==> src/rtl/hw_priority_drain_encoder.sv <==
// hw_priority_drain_encoder: registered priority encoder that drains a latched request vector, highest index first
//
// Optional feature macro: HW_PENC_STATS_EN (adds pend_cnt and batch_done)
// Ports:
//   clk, rst_n      clock (rising edge), asynchronous active-low reset
//   req_in          request vector (2**N bits), latched on acceptance
//   req_valid       req_in valid
//   req_ready       block is idle and can accept a vector
//   grant_idx       binary index of the highest pending bit
//   grant_onehot    one-hot of grant_idx, zero when no grant is valid
//   grant_valid     grant_idx/grant_onehot valid
//   grant_ready     consumer accepts the current grant
//   pend_cnt        (stats) popcount of the pending vector
//   batch_done      (stats) pulse the cycle after the last grant is accepted
//   err_zero        pulse: the accepted vector was all zero
module hw_priority_drain_encoder #(
    parameter int N = 3
) (
    input  logic                clk,
    input  logic                rst_n,
    input  logic [(2**N)-1:0]   req_in,
    input  logic                req_valid,
    output logic                req_ready,
    output logic [N-1:0]        grant_idx,
    output logic [(2**N)-1:0]   grant_onehot,
    output logic                grant_valid,
    input  logic                grant_ready,
`ifdef HW_PENC_STATS_EN
    output logic [N:0]          pend_cnt,
    output logic                batch_done,
`endif
    output logic                err_zero
);
    localparam int W = 2**N;
    localparam logic [0:0] IDLE  = 1'b0;
    localparam logic [0:0] DRAIN = 1'b1;

    logic [0:0]   state_q, state_d;
    logic [W-1:0] pending_q, pending_d;
    logic         err_zero_q, err_zero_d;
    // Holds req_ready low while in reset and until the first edge after release.
    logic         alive_q;
    logic         accept, take;

    // pending is always zero in IDLE, so the idle index naturally encodes as 0.
    always_comb begin
        grant_idx = '0;
        for (int i = 0; i < W; i++)
            if (pending_q[i]) grant_idx = N'(i);
    end

    assign grant_valid  = state_q == DRAIN;
    assign grant_onehot = grant_valid ? W'(1) << grant_idx : '0;
    assign req_ready    = alive_q && state_q == IDLE;
    assign err_zero     = err_zero_q;
    assign accept       = req_ready && req_valid;
    assign take         = grant_valid && grant_ready;

    always_comb begin
        pending_d  = pending_q;
        state_d    = state_q;
        err_zero_d = 1'b0;
        if (accept) begin
            pending_d  = req_in;
            state_d    = |req_in ? DRAIN : IDLE;
            err_zero_d = ~|req_in;
        end else if (take) begin
            pending_d = pending_q & ~grant_onehot;
            state_d   = |pending_d ? DRAIN : IDLE;
        end
    end

    always_ff @(posedge clk or negedge rst_n) begin
        if (!rst_n) begin
            state_q    <= IDLE;
            pending_q  <= '0;
            err_zero_q <= 1'b0;
            alive_q    <= 1'b0;
        end else begin
            state_q    <= state_d;
            pending_q  <= pending_d;
            err_zero_q <= err_zero_d;
            alive_q    <= 1'b1;
        end
    end

`ifdef HW_PENC_STATS_EN
    logic [N:0] pend_cnt_q, pend_cnt_d;
    logic       batch_done_q, batch_done_d;

    always_comb begin
        pend_cnt_d = '0;
        for (int i = 0; i < W; i++)
            pend_cnt_d = pend_cnt_d + (N+1)'(pending_d[i]);
        batch_done_d = take && ~|pending_d;
    end

    always_ff @(posedge clk or negedge rst_n) begin
        if (!rst_n) begin
            pend_cnt_q   <= '0;
            batch_done_q <= 1'b0;
        end else begin
            pend_cnt_q   <= pend_cnt_d;
            batch_done_q <= batch_done_d;
        end
    end

    assign pend_cnt   = pend_cnt_q;
    assign batch_done = batch_done_q;
`endif
endmodule

==> config.mk <==
export PLATFORM = asap7
export DESIGN_NAME = hw_priority_drain_encoder
export DESIGN_NICKNAME = d
export VERILOG_FILES = /design/src/rtl/hw_priority_drain_encoder.sv
export SDC_FILE = /design/constraint.sdc
export NUM_CORES = 1
export LEC_CHECK = 0
export ABC_CLOCK_PERIOD_IN_PS = 570
export BUFFER_PORTS_ARGS = -buffer_cell BUFx2_ASAP7_75t_R
export CORE_AREA = 1 1 7 6.7
export CORNER = TC
export DETAILED_ROUTE_END_ITERATION = 6
export DIE_AREA = 0 0 8 7.7
export GPL_ROUTABILITY_DRIVEN = 0
export PLACE_DENSITY = 0.64
export SLEW_MARGIN = 20
export SYNTH_ARGS = -nofsm -noshare
export SYNTH_HDL_FRONTEND = slang
export SYNTH_SLANG_ARGS = --single-unit
export TNS_END_PERCENT = 100
==> constraint.sdc <==
# times in ps, capacitances in fF
create_clock -name clk -period 570 [get_ports clk]
set_input_delay 0 -clock clk [delete_from_list [all_inputs] [get_ports clk]]
set_output_delay 0 -clock clk [all_outputs]
set_load 0.5 [all_outputs]
==> Yosys cells after proc, flatten, opt, wreduce, memory -nomap -nowiden <==
Index checks and enable logic that the tools add are counted.
{ "classes": {"eq_ne": 0, "n_lt_le_gt_ge": 0, "multipliers": 0, "div": 0, "n_shift": 1, "n_bitwise": 3, "reduce_logical": 7, "addsub": 0, "muxes": 15} }
{ "op_table": {"columns": ["cell", "n"], "rows": [
  ["$mux 8", 3],
  ["$reduce_or 8->1", 2],
  ["$mux 3", 4],
  ["$and 8x8->8", 1],
  ["$not 8->8", 1],
  ["$shl 1x3->8 const A", 1],
  ["$mux 1", 6],
  ["$mux 2", 2],
  ["$logic_and 1x1->1", 3],
  ["$reduce_bool 2->1", 1],
  ["$logic_not 1->1", 1],
  ["$not 1->1", 1]
]} }
{ "word_totals": {"reg_bits": 11, "input_bits": 12, "out_inout_bits": 14, "wordCells": 30, "memories": 0, "latch_bits": 0, "mem_bits_ro": 0, "ramBits": 0} }

==> Logic depth before layout (Yosys ltp) <==
{ "logic_depth": {"depth_word": 15, "depth_mapped": 7} }

==> Least setup slack after synthesis <==
OpenSTA, ideal clock, no wires.
{ "synth_timing": {"path_kind": "register to register", "from": "register state_q (netlist: grant_valid)", "to": "register pending_q[3]", "required_ps": 542.3, "path_buffers": 2, "arrival_ps": 224.2, "synth_period_minus_slack_ps": 251.9, "path_stages_with_launch": 8, "slack_ps": 318.1, "cell_sequence": "DFFASRHQNx1 > INVx2 > BUFx3 > AND2x2 > OR2x2 > BUFx2 > OA21x2 > OAI21x1"} }
{ "synth_via": {"elab_chain_cells": 5, "word_cells_on_any_way": 10, "cone_classes": "3 x mux; 3 x bitwise; 4 x reduce/logical"} }
{ "synth_rtl": {"columns": ["element", "line_no", "rtl"], "rows": [
  ["from (decl)", "38", "logic [0:0] state_q, state_d;"],
  ["from (signal assigned)", "80", "state_q <= state_d;"],
  ["$mux 8", "53", "assign grant_onehot = grant_valid ? W'(1) << grant_idx : '0;"],
  ["$not 8->8", "68", "pending_d = pending_q & ~grant_onehot;"],
  ["$and 8x8->8", "68", null],
  ["$mux 8", "67", "end else if (take) begin"],
  ["$mux 8", "63", "if (accept) begin"],
  ["to (signal assigned)", "81", "pending_q <= pending_d;"],
  ["to (decl)", "39", "logic [W-1:0] pending_q, pending_d;"]
]} }
Several ways; a longest one is shown, not always the timed one. The select of a mux whose other input is x is not followed.
A chain may end at the register's enable or synchronous reset.

==> Worst setup path in the final report <==
{ "layout_timing": {"from": "register pending_q[7]", "to": "register pending_q[0]"} }
{ "layout_via": {"elab_chain_cells": 7} }
{ "layout_rtl": {"columns": ["element", "line_no", "rtl"], "rows": [
  ["$mux 3", "49", "if (pending_q[i]) grant_idx = N'(i);"],
  ["$shl 1x3->8", "53", null],
  ["$mux 8", "53", null],
  ["$not 8->8", "68", null],
  ["$and 8x8->8", "68", null],
  ["$mux 8", "67", null],
  ["$mux 8", "63", null]
]} }
Every way passes these cells. The select of a mux whose other input is x is not followed.

==> flow_summary.toml <==
[synthesis]
synthSimpleGateAreaFrac_pct = 26.7
ys_types = 29
synth_area_um2 = 11.9
synth_top_cell_by_area = "DFFASRHQNx1"
yosys-top-cells-area = "DFFASRHQNx1, AO21x1, AND2x2"
synth_compound_area_share_pct = 27.6
avgSynthCellArea_um2 = 0.129
synthArstFlopShare_pct = 100
syn_inst = 92
yosys_warnings = 1
synth_top_area_share_pct = 35.0
synth_comb_area_leader = "compound AO/OA/AOI/OAI gates"
synth_xor_area_share_pct = 0
synthAdderAreaFrac_pct = 0
synthFlopType = "DFFASRHQNx1"
ys_seq_elements = 11
yosysSeqAreaShare_pct = 35.0

[setup_path]
required_ps = 608
r2r_cells = 7
worstPathArrival_ps = 329
critPathMaxFanout = 12
cp-start-kind = "flop"
crit_path_end_kind = "flop"
path_class = "flop to flop"
rrSetupSlack_ps = 280

[drt]
m3WireLength_um = 130
highest_layer = "M5"
vias = 1070
wl_per_cell_um = 1.44
wl_m2_um = 100
routed_wirelength_um = 272
drc = 0
drtIter0Drc = 27
ant_nets = 0
wl_m4_um = 25
dr.pass1.iters = 4
viasPerCell = 5.66

[cells_and_area]
drive_gt1_share_pct = 47.0
layout.nets = 162
fill_cells = 183
final_util_pct = 52.2
insertedDiodeCount = 0
areaGrowthSynthToFinish_pct = 40.7

[cts]
cts_buffers = 3
clk_latency_ps = 41
htreeDepth = 1
cts_sinks = 11
clk_pin_slew_ps = 23
clock_path_buffers = 2
cts_resized = 0
cts_tree = "done"
root_buffer = "BUFx2"

[timing]
min_period_ps = 290
rsz0062_at_grt = "no"
tightest_slew_ps = 100
finalSetupTns_ps = 0
setup_ws_ps = 280
skew_ps = 2.64
slew_headroom_pct = 68.7
clock.fmax_ghz = 3.44
maxSlewViolCount = 0
setup_viol = 0
period_share_pct = 50.9
holdWs_ps = 1.72
timing.final.hold_violations = 0

[floorplan]
die_area_um2 = 61.6
die_h_um = 7.70
row_count = 20
core_area_um2 = 32.1
initial_core_util_pct = 37.1
pin_count = 26
dieWidth_um = 8

[global_routing]
grt_max_degree = 13
grt_util_all_layers_pct = 5.76
overflow = 0
grt_pass1_wl_um = 445
grt_pass1_vias = 983

[power_and_ir_drop]
power-per-cell-area_mw_per_mm2 = 10500
fin_total_pwr_uw = 176
power_leakage_uw = 0.0117
vdd_drop_max_v = 0.00211

[flow_run]
maxCapViolations = 0

[placed_design]
dp_hpwl_um = 210
dp_slack_ps = 302
port_buffers = 25

[hold_path]
hold_class = "primary input to asynchronous set/reset pin"

[outcome]
status = "finished clean"
synth_stat cells, types with 2 or more instances:
cell          n
AOI211x1      2
BUFx2         3
AND2x2        7
AOI21x1       3
AND4x1        2
NAND2x1       5
AO21x1        8
INVx1        13
DFFASRHQNx1  11
BUFx6f        2
OR4x1         2
AO32x1        5
AND2x4        3
AND3x1        5
OA21x2        3
OAI21x1       5
per-stage QoR:
step / cell area, um^2 / cells
2_1_floorplan: 12.4 / 103
3_3_place_gp: 14.8 / 162
3_5_place_dp: 14.8 / 162
4_1_cts: 16.7 / 188
5_1_grt: 16.7 / 189
6_report: 16.7 / 189
registers in the layout (all words and copies together), names as in the netlist:
signal / flops
err_zero: 1
pending_q: 8
grant_valid: 1
alive_q: 1
cell usage in the layout, fill, tap and decap left out:
cell	n
BUFx2	52
AO21x1	8
AOI21x1	3
TIEHIx1	12
NAND2x2	1
OA21x2	3
AND3x1	5
AOI211x1	2
INVx2	1
OAI21x1	5
OR4x1	2
AO32x1	5
NAND2x1	5
DFFASRHQNx1	11
OR3x1	1
OAI22x1	1
OA211x2	1
AND3x4	1
AND5x1	1
AND2x4	3
NOR2x1	1
OR2x2	1
OR5x1	1
AND4x1	2
INVx1	13
AOI22x1	1
AND2x2	7
critical path, stage by stage, from the launching register on:
cell and delay (ps):
DFFASRHQNx1 100, AND4x1 51, AND2x4 25, AND3x4 29
AND2x4 22, OAI21x1 9, AO32x1 30, BUFx2 19
cell type report:
type | count | area (um^2) | area share (%)
Timing Repair Buffer | 48 | 3.50 | 20.9
Sequential cell | 11 | 4.17 | 24.9
Tap cell | 40 | 1.17 | 6.97
Multi-Input combinational cell | 60 | 6.46 | 38.6
Clock buffer | 4 | 0.292 | 1.74
Tie cell | 12 | 0.525 | 3.14
Inverter | 14 | 0.627 | 3.75
cell families (layout without fill, tap and decap cells):
| logic type | count (synthesis) | in the layout |
|---|---|---|
| and+or+nand+nor | 31 | 31 |
| DFF | 11 | 11 |
| other | 1 | 12 |
| buffers and inverters | 20 | 66 |
| AOI/OAI and AO/OA | 29 | 29 |
power breakdown:
group	switching [uW]	internal, uW	total, uW
sequential	17.6	32.7	50.3
combinational	51.2	59.5	111
clock	8.32	7.11	15.4
total	77.1	99.3	176
what timing repair did:
action,4_1_cts,5_1_grt
hold buffers,22,1
setup buffers,0,0
hold endpoints to repair,19,1
final timing paths:
kind	to	startpoint
max	pending_q[0]$_DFFE_PN0P_	pending_q[7]$_DFFE_PN0P_
min	grant_valid$_DFFE_PN0P_	rst_n
max reg2reg	pending_q[0]$_DFFE_PN0P_	pending_q[7]$_DFFE_PN0P_
min reg2reg	pending_q[3]$_DFFE_PN0P_	pending_q[3]$_DFFE_PN0P_
max in group asynchronous	err_zero$_DFF_PN0_	rst_n
min in group clk	pending_q[2]$_DFFE_PN0P_	req_valid
per-layer routing:
layer  vias up  global-route usage [%]
M2         563                    11.7
M6           0                       0
M1         421                       -
M4          17                    1.98
M3          69                    11.5
M7           -                       0
M5           0                    3.15
(Power assumes the default switching activity.)
